`config.mk`:
```
export PLATFORM = asap7
export DESIGN_NAME = event_scoreboard
export DESIGN_NICKNAME = d
export VERILOG_FILES = /design/src/rtl/event_scoreboard.sv
export SDC_FILE = /design/constraint.sdc
export NUM_CORES = 1
export LEC_CHECK = 0
export BUFFER_PORTS_ARGS = -buffer_cell BUFx2_ASAP7_75t_R
export CORE_MARGIN = 1
export CORE_UTILIZATION = 30
export CORNER = TC
export CTS_BUF_LIST = BUFx8_ASAP7_75t_R
export DETAILED_ROUTE_END_ITERATION = 7
export GPL_TIMING_DRIVEN = 1
export PLACE_DENSITY = 0.5
export SETUP_SLACK_MARGIN = 15.0
export SYNTH_ARGS = -nofsm -noshare
export SYNTH_HDL_FRONTEND = slang
export SYNTH_SLANG_ARGS = --single-unit
```
`constraint.sdc`:
```
# times in ps, capacitances in fF
create_clock -name clk -period 470 [get_ports clk]
set_input_delay 23.5 -clock clk [delete_from_list [all_inputs] [get_ports clk]]
set_output_delay 23.5 -clock clk [all_outputs]
set_load 5 [all_outputs]
```
`src/rtl/event_scoreboard.sv`:
```
// Event scoreboard: counts monitor events and mismatches over a run of
// i_num_checks events that starts MON_LATENCY cycles after i_start.
module event_scoreboard #(
  parameter int unsigned WIDTH       = 32,
  parameter int unsigned MON_LATENCY = 3,
  parameter int unsigned STOP_ON_ERR = 0
) (
  input  logic             clk,
  input  logic             reset,
  input  logic             i_start,
  input  logic [31:0]      i_num_checks,
  input  logic [WIDTH-1:0] i_event,
  output logic             o_busy,
  output logic             o_done,
  output logic             o_pass,
  output logic [31:0]      o_check_cnt,
  output logic [15:0]      o_err_cnt,
  output logic [31:0]      o_first_err_idx,
  output logic             o_err_seen
);

  localparam int unsigned LAT_W = 4;
  localparam int unsigned CNT_W = 32;
  localparam int unsigned ERR_W = 16;

  typedef enum logic [1:0] {IDLE, ARM, RUN, DONE} state_t;

  state_t             state_q, state_d;
  logic [CNT_W-1:0]   num_q, num_d;
  logic [LAT_W-1:0]   lat_q, lat_d;
  logic [CNT_W-1:0]   chk_q, chk_d;
  logic [ERR_W-1:0]   err_q, err_d;
  logic [CNT_W-1:0]   first_q, first_d;
  logic               seen_q, seen_d;
  logic               busy_q, busy_d;
  logic               done_q, done_d;
  logic               pass_q, pass_d;

  // Only bit 0 of the event word carries information.
  logic unused_event;
  assign unused_event = ^i_event[WIDTH-1:1];

  // Next-state, counter and registered-output computation.
  always_comb begin
    state_d = state_q;
    num_d   = num_q;
    lat_d   = lat_q;
    chk_d   = chk_q;
    err_d   = err_q;
    first_d = first_q;
    seen_d  = seen_q;

    case (state_q)
      IDLE, DONE: begin
        if (i_start) begin
          num_d   = i_num_checks;
          lat_d   = LAT_W'(MON_LATENCY);
          chk_d   = '0;
          err_d   = '0;
          first_d = '0;
          seen_d  = 1'b0;
          state_d = ARM;
        end
      end
      ARM: begin
        if (lat_q == '0) begin
          state_d = (num_q == '0) ? DONE : RUN;
        end else begin
          lat_d = lat_q - LAT_W'(1);
        end
      end
      RUN: begin
        chk_d = chk_q + CNT_W'(1);
        if (i_event[0]) begin
          if (err_q != {ERR_W{1'b1}}) err_d = err_q + ERR_W'(1);
          if (!seen_q) begin
            seen_d  = 1'b1;
            first_d = chk_q;
          end
        end
        if ((chk_d == num_q) || ((STOP_ON_ERR != 0) && i_event[0])) begin
          state_d = DONE;
        end
      end
      default: state_d = IDLE;
    endcase

    busy_d = (state_d == ARM) || (state_d == RUN);
    done_d = (state_d == DONE) && (state_q != DONE);
    pass_d = (state_d == DONE) && (err_d == '0);
  end

  // State and result registers.
  always_ff @(posedge clk or negedge reset) begin
    if (!reset) begin
      state_q <= IDLE;
      num_q   <= '0;
      lat_q   <= '0;
      chk_q   <= '0;
      err_q   <= '0;
      first_q <= '0;
      seen_q  <= 1'b0;
      busy_q  <= 1'b0;
      done_q  <= 1'b0;
      pass_q  <= 1'b0;
    end else begin
      state_q <= state_d;
      num_q   <= num_d;
      lat_q   <= lat_d;
      chk_q   <= chk_d;
      err_q   <= err_d;
      first_q <= first_d;
      seen_q  <= seen_d;
      busy_q  <= busy_d;
      done_q  <= done_d;
      pass_q  <= pass_d;
    end
  end

  assign o_busy          = busy_q;
  assign o_done          = done_q;
  assign o_pass          = pass_q;
  assign o_check_cnt     = chk_q;
  assign o_err_cnt       = err_q;
  assign o_first_err_idx = first_q;
  assign o_err_seen      = seen_q;

endmodule
```
==> flow_summary.ini, run 1 <==
[status]
status = complete, no violations

[timing]
fmax_mhz = 2164
worst_slack_ps = 7.943
finClkSkew_ps = 4.665
fin_crit_ps = 462.1
final_max_slew_viol_count = 0
max-slew-margin-rel = 0.1551
period_share = 0.9831
hold_viol_final = 0
rsz0062_at_grt = true
worst_pin_slew_ps = 270.4
setup-violations-final = 0

[cts]
clk_pin_slew_ps = 16
ctsHtreeMaxLevel = 4
cts-root-buf = BUFx8
cts_max_path_buffers = 2
tritoncts = built
cts_sinks = 122
clk_latency_ps = 63
numCtsBuffers = 17

[pwr]
power_mw = 1.084
ir_drop_mv = 2.320
leakage_nw = 102.4
p_per_area_mw_per_mm2 = 8324

[drt]
drtAntennaViolNets = 0
wire_per_inst_um = 2.174
wl_mm = 2.585
drc = 0
drtIter0Drc = 162
drtPass1Iterations = 4
viasPerCell = 6.565
vias = 7806

[die]
coreArea_um2 = 338.1
start_util = 0.3023
dieWidth_um = 20.46
num_rows = 68
die_area_um2 = 418.4
die_height_um = 20.46
io_pins = 151

[synth]
ys_warn_count = 1
yosysTopAreaCell = DFFASRHQNx1
synth_area_leaders = DFFASRHQNx1 (45%), AO21x1 (6.6%), XNOR2x2 (5.2%)
yosysUniqueCellTypes = 34
syn_area_um2 = 102.2
ys_seq_area_frac = 0.4526
synth_cells = 715
ys.flop_type = DFFASRHQNx1
synth-seq-cells = 122
synth.avg_cell_area_um2 = 0.1429
yosysTopAreaCellShare = 0.4526
synth-async-reset-ratio = 1.000

[setup_path]
critPathLaunchType = flop
required_ps = 513
max_stage_delay_ps = 64
cp_top_family = simple AND/OR/NAND/NOR gates
worstPathCellList = BUFx6f, OR4x1, OR5x1, XNOR2x2, XNOR2x2, AO21x1, OR5x1, OR5x1, NAND2x2, AND4x1
critPathSlowestCell = DFFASRHQNx1
endpoint_kind = flop
r2r_setup_slack_ps = 8
cp.arrival_ps = 505
worst-path-buf-inv = 1
crit_fanout = 7
crit_type = reg -> reg
crit_path_frequent_cell = OR5x1

[global_routing]
grt.overflow.total = 0
grt_start_max_net_pins = 123
first_global_vias = 7347
grt_first_pass_wirelength_mm = 3.958
grt_use_total = 0.07674

[place]
io_buffers = 119
place.gp.congestion = 0.5604
pre_cts_ws_ps = -1.517
dp_hpwl_mm = 1.921

[cells_and_area]
fin_nets = 1108
drive_above_1_share = 0.3628
areaGrowthSynthToFinish_pct = 27.48
antenna-diode-count = 0
final_common_cell = BUFx2
layout_common_cells = BUFx2 (177), DFFASRHQNx1 (122), TIEHIx1 (122)
post-route-util = 0.3853

[min_path]
hold_class = in -> reg

[run]
cap_violations = 0
-- layer usage --
metal  share of wire  wire length (um)  vias to the layer above  track usage
M7                 0                 0                        -            0
M2              0.42              1097                     4395       0.1846
M1                 -                 -                     2969            -
M6                 0                 0                        0            0
M3              0.48              1240                      371       0.1509
M4             0.073               188                       71      0.02275
M5             0.023                59                        0      0.01712
-- metrics by stage --
| step | cell area, um^2 | hold WS, ps | std cells | TNS, ps |
|---|---|---|---|---|
| finish | 130.3 | 4.175 | 1189 | 0 |
| CTS | 129.9 | 0.02170 | 1185 | 0 |
| detailed placement | 121.3 | 48.45 | 1094 | -1.517 |
| global route | 130.3 | 2.231 | 1189 | 0 |
| global placement | 121.3 | 48.35 | 1094 | 0 |
| floorplan | 107.5 | 2.337 | 836 | -1.195 |
-- repair_timing --
item | 4_1_cts | 5_1_grt
endpoints found under the hold margin | 33 | 2
pin swaps | 2 | 0
hold buffers | 57 | 2
resized for setup | 1 | 1
endpoints found under the setup margin | 3 | 3
setup buffers | 3 | 2
-- final timing paths --
path | cells after the start | start | to
worst max register to register | 10 | o_check_cnt[2]$_DFFE_PN0P_ | o_pass$_DFF_PN0_
worst min-delay path | 3 | i_start | state_q[1]$_DFF_PN0_
min in group asynchronous | 3 | reset | o_first_err_idx[25]$_DFFE_PN0P_
worst min register to register | 1 | o_first_err_idx[18]$_DFFE_PN0P_ | o_first_err_idx[18]$_DFFE_PN0P_
worst max-delay path | 10 | o_check_cnt[2]$_DFFE_PN0P_ | o_pass$_DFF_PN0_
max in group asynchronous | 3 | reset | o_err_cnt[11]$_DFF_PN0_
-- worst min-delay path, cell delays in order --
cell,delay (ps)
BUFx2,20
AO21x1,21
OAI21x1,14
-- area by class of cell --
type	instances	area (um^2)
clock buffers	18	3.149
repair buffers	238	18.65
tie cells	122	5.336
clock inverters	13	0.9623
inverters	101	4.418
fillers	1784	207.8
multi-input cells	439	47.55
flip-flops and latches	122	46.25
well taps	136	3.966
-- cell families (layout without fill, tap and decap cells) --
logic type      after synthesis  in the layout  synth area share
compound gates              194            194            0.2064
flops                       122            122            0.4526
simple gates                198            198            0.1853
buf+inv                     153            370           0.08204
xor+xnor                     45             45           0.07062
other cells                   1            122         0.0004280
fa+ha+maj                     2              2          0.002568
-- cells in the mapped netlist (all sizes together) (2+ instances only) --
| cell | number |
|---|---|
| DFFASRHQN | 122 |
| INV | 101 |
| AO21 | 77 |
| BUF | 52 |
| NOR2 | 43 |
| OR3 | 33 |
| XNOR2 | 33 |
| OAI22 | 32 |
| OAI21 | 27 |
| OA21 | 26 |
| NAND2 | 23 |
| OR4 | 20 |
| AND3 | 15 |
| AND2 | 14 |
| AND4 | 13 |
| OR5 | 13 |
| XOR2 | 12 |
| OA211 | 11 |
| OR2 | 11 |
| AOI21 | 10 |
| AO32 | 7 |
| AND5 | 6 |
| NOR3 | 5 |
| MAJ | 2 |
| NAND3 | 2 |
-- power breakdown --
group,internal [mW],switching [mW]
registers,0.293,0.0646
logic,0.222,0.236
clock network,0.139,0.128
-- sequential cells by signal, indices dropped and copies added, names as in the netlist --
register,cells
num_q,32
o_check_cnt,32
o_first_err_idx,32
o_err_cnt,16
lat_q,4
state_q,2
o_busy,1
o_done,1
o_err_seen,1
o_pass,1
No activity file was read; power rests on OpenSTA's default activity.
==> inputs of run 2 (changes only) <==
Settings changed: BUFFER_PORTS_ARGS -buffer_cell BUFx2_ASAP7_75t_R to -buffer_cell BUFx4_ASAP7_75t_R.
==> flow_summary.ini, run 2 (same netlist as run 1, synthesis figures left out) <==
[status]
status = complete, no violations

[place]
dp.cells = 1088
placed_area_um2 = 124.1
place.gp.congestion = 0.5490
pre_cts_ws_ps = -0.1162
dp_hpwl_mm = 1.944
io_buffers = 119

[setup_path]
cp.arrival_ps = 505
required_ps = 513
endpoint_kind = flop
reg2reg_depth = 10
crit_fanout = 8
critPathLaunchType = flop
crit_type = reg -> reg

[drt]
drtIter0Drc = 220
drtAntennaViolNets = 0
vias = 7724
wl_mm = 2.589
viasPerCell = 6.705
wire_per_inst_um = 2.247
drc = 0
drtPass1Iterations = 4

[pwr]
power_mw = 1.077
leakage_nw = 108.5
ir_drop_mv = 2.484
p_per_area_mw_per_mm2 = 8240

[cells_and_area]
layout_common_cells = DFFASRHQNx1 (122), TIEHIx1 (122), BUFx4 (119)
fin_nets = 1072
areaGrowthSynthToFinish_pct = 27.95
fill_cells = 1761
fin_area_um2 = 130.8
antenna-diode-count = 0
drive_above_1_share = 0.3376
fin_cells = 1152
post-route-util = 0.3868

[cts]
clk_pin_slew_ps = 15
cts-root-buf = BUFx8
cts_sinks = 122
ctsHtreeMaxLevel = 4
cts_max_path_buffers = 2
numCtsBuffers = 17
tritoncts = built
clk_latency_ps = 63

[timing]
fin_crit_ps = 462.0
period_share = 0.9830
fmax_mhz = 2165
worst_pin_slew_ps = 199.2
worst_slack_ps = 8.007
max-slew-margin-rel = 0.3774
setup-violations-final = 0
hold_viol_final = 0
setup_tns_ps = 0
finClkSkew_ps = 4.681
final_max_slew_viol_count = 0
fin_hold_ws_ps = 6.032
rsz0062_at_grt = true

[global_routing]
grt_first_pass_wirelength_mm = 3.896
grt_use_total = 0.07613
grt_start_max_net_pins = 73
first_global_vias = 6938
grt.overflow.total = 0

[die]
die_area_um2 = 418.4
io_pins = 151
dieWidth_um = 20.46
num_rows = 68
start_util = 0.3023
coreArea_um2 = 338.1
die_height_um = 20.46

[min_path]
min_path_cells = 3
hold_class = in -> reg

[run]
cap_violations = 0
run 2: changes by cell type in the layout (fill, tap and decap cells not counted):
cell,previous run,this run
BUFx2,177,27
BUFx3,54,49
BUFx4,0,119
BUFx6f,7,6
INVx1,102,103
INVx2,5,6
INVx3,2,4
INVx4,2,0
INVx5,3,0
OR3x1,31,32
run 2: metal layers:
layer	GRT usage	vias to the layer above	wire length, um
M4	0.02124	66	193
M5	0.01732	0	62
M6	0	0	0
M7	0	-	0
M2	0.1879	4391	1115
M3	0.1463	369	1217
M1	-	2898	-
run 2: path summary, 6_finish.rpt:
| kind | end | from | slack [ps] |
|---|---|---|---|
| max in group asynchronous | o_err_cnt[11]$_DFF_PN0_ | reset | 340 |
| min in group asynchronous | o_check_cnt[24]$_DFFE_PN0P_ | reset | 8 |
| max reg2reg | o_pass$_DFF_PN0_ | o_check_cnt[1]$_DFFE_PN0P_ | 8 |
| min reg2reg | o_first_err_idx[15]$_DFFE_PN0P_ | o_first_err_idx[15]$_DFFE_PN0P_ | 57 |
| min | num_q[6]$_DFFE_PN0P_ | i_num_checks[6] | 6 |
| max | o_pass$_DFF_PN0_ | o_check_cnt[1]$_DFFE_PN0P_ | 8 |
run 2: repair_timing:
item                                   CTS  global route
hold buffers                            27             0
setup buffers                            6             0
pin swaps                                3             0
endpoints found under the hold margin   49             0
resized for setup                        3             0
setup endpoints to repair                3             3
cloned                                   1             0
run 2: area by class of cell:
| cell class | count | area (um^2) | area share |
|---|---|---|---|
| well taps | 136 | 3.966 | 0.03033 |
| multi-input cells | 440 | 47.63 | 0.3643 |
| repair buffers | 201 | 19.27 | 0.1474 |
| inverters | 101 | 4.418 | 0.03379 |
| clock buffers | 18 | 3.149 | 0.02409 |
| tie cells | 122 | 5.336 | 0.04081 |
| clock inverters | 12 | 0.7290 | 0.005575 |
| flip-flops and latches | 122 | 46.25 | 0.3537 |
run 2: worst max-delay path, cell delays in order (launching register included):
cell         delay, ps
DFFASRHQNx1         63
BUFx6f              27
OR4x1               48
OR5x1               55
XNOR2x2             34
XNOR2x2             35
AO21x1              21
OR5x1               46
OR5x1               56
NAND2x2             23
AND4x1              32
run 2: power by group:
group	switching, mW	internal, mW	total, mW	leakage, nW
clock	0.120	0.136	0.256	4.96
combinational	0.236	0.229	0.465	85.1
sequential	0.0622	0.294	0.356	18.4
total	0.419	0.659	1.08	108
==> inputs of run 3 (changes only) <==
Settings changed: CORE_UTILIZATION 30 to 52, PLACE_DENSITY 0.5 to 0.78.
==> flow_summary.ini, run 3 (same netlist as run 1, synthesis figures left out) <==
[setup_path]
critPathLaunchType = flop
reg2reg_depth = 9
r2r-start = o_check_cnt[4]$_DFFE_PN0P_
cp.arrival_ps = 499
required_ps = 512
endpoint_kind = flop
crit_fanout = 5
crit_type = reg -> reg
r2r_setup_slack_ps = 13
r2r-end = o_pass$_DFF_PN0_

[drt]
drtPass1Iterations = 4
drtIter0Drc = 109
wire_per_inst_um = 2.001
vias = 7792
viasPerCell = 7.026
drtAntennaViolNets = 0
drc = 0
wl_mm = 2.219

[die]
coreArea_um2 = 192.6
io_pins = 151
start_util = 0.5306
num_rows = 51
die_height_um = 16.02
dieWidth_um = 16.02
die_area_um2 = 256.6

[cells_and_area]
fin_nets = 1064
antenna-diode-count = 0
drive_above_1_share = 0.3277
fin_area_um2 = 129.1
areaGrowthSynthToFinish_pct = 26.34
layout_common_cells = DFFASRHQNx1 (122), TIEHIx1 (122), BUFx4 (119)

[timing]
worst_pin_slew_ps = 148.9
setup-violations-final = 0
fin_crit_ps = 456.9
fmax_mhz = 2189
final_max_slew_viol_count = 0
rsz0062_at_grt = true
period_share = 0.9722
max-slew-margin-rel = 0.5346
hold_viol_final = 0
finClkSkew_ps = 3.779

[cts]
clk_pin_slew_ps = 14
cts-root-buf = BUFx8
cts_resized = 0
tritoncts = built
cts_sinks = 122
numCtsBuffers = 17
ctsHtreeMaxLevel = 4
cts_max_path_buffers = 2
clk_latency_ps = 62

[global_routing]
grt_start_max_net_pins = 72
grt_first_pass_wirelength_mm = 3.497
grt.overflow.total = 0
grt_use_total = 0.1048
first_global_vias = 7028

[min_path]
hold_end = num_q[6]$_DFFE_PN0P_
hold_class = in -> reg
min_path_cells = 3
hp-start = i_num_checks[6]

[place]
placed_area_um2 = 122.7
place.gp.congestion = 0.5790
io_buffers = 119
dp_hpwl_mm = 1.672

[run]
cap_violations = 0

[pwr]
leakage_nw = 106.6
p_per_area_mw_per_mm2 = 8329
ir_drop_mv = 3.469
power_mw = 1.075

[status]
status = complete, no violations
==> run 3: cell types whose count changed in the layout (fill, tap and decap cells not counted), sizes merged <==
cell	change
BUF	-5
INV	-4
==> run 3: timing repair <==
item,4_1_cts,5_1_grt
setup endpoints to repair,3,3
hold buffers,27,1
setup buffers,1,1
pin swaps,3,2
cloned,1,0
endpoints found under the hold margin,77,3
==> run 3: metrics by stage <==
step	worst slack, ps	hold slack (ps)	utilization	TNS [ps]	std cells
3_3_place_gp	8.994	51.89	0.6373	0	1049
3_5_place_dp	5.832	52.62	0.6373	0	1049
4_1_cts	14.45	1.595	0.6695	0	1107
6_report	13.07	6.285	0.6704	0	1109
2_1_floorplan	-1.195	2.337	-	-1.195	836
5_1_grt	3.647	3.948	0.6704	0	1109
==> run 3: final cells by class <==
cell class / count / area, um^2
fill: 1010 / 63.48
inverter: 101 / 4.418
tie: 122 / 5.336
clock inverter: 8 / 0.3937
clock buffer: 21 / 3.674
multi-input combinational: 440 / 47.62
sequential: 122 / 46.25
timing repair buffer: 193 / 18.44
tap: 102 / 2.974
==> run 3: worst max-delay path, cell delays in order, from the launching register on <==
cell and delay, ps:
DFFASRHQNx1 63, OR5x1 62, OR3x2 48, OR3x2 47, XNOR2x2 33, XNOR2x2 34, OR5x1 41, OR5x1 54
NAND2x2 22, AND4x1 31
==> run 3: report_power, final <==
part	internal [mW]	total [mW]	switching [mW]
Sequential	0.294	0.358	0.0637
Clock	0.153	0.262	0.108
Combinational	0.225	0.456	0.231
==> run 3: worst max path at each step <==
stage | start | slack, ps | end
final | o_check_cnt[4]$_DFFE_PN0P_ | 13 | o_pass$_DFF_PN0_
after CTS | o_check_cnt[0]$_DFFE_PN0P_ | 14 | o_pass$_DFF_PN0_
after global routing | o_check_cnt[0]$_DFFE_PN0P_ | 4 | o_pass$_DFF_PN0_
after floorplan | o_check_cnt[3]$_DFFE_PN0P_ | -1 | o_pass$_DFF_PN0_
after global placement | o_check_cnt[3]$_DFFE_PN0P_ | 9 | o_pass$_DFF_PN0_
after detailed placement | o_check_cnt[3]$_DFFE_PN0P_ | 6 | o_pass$_DFF_PN0_
==> run 3: layer usage <==
| layer | share of wire | track usage | wire [um] |
|---|---|---|---|
| M5 | 0.027 | 0.02590 | 61 |
| M6 | 0 | 0 | 0 |
| M4 | 0.13 | 0.03281 | 288 |
| M2 | 0.36 | 0.2480 | 794 |
| M7 | 0 | 0 | 0 |
| M3 | 0.48 | 0.2072 | 1075 |
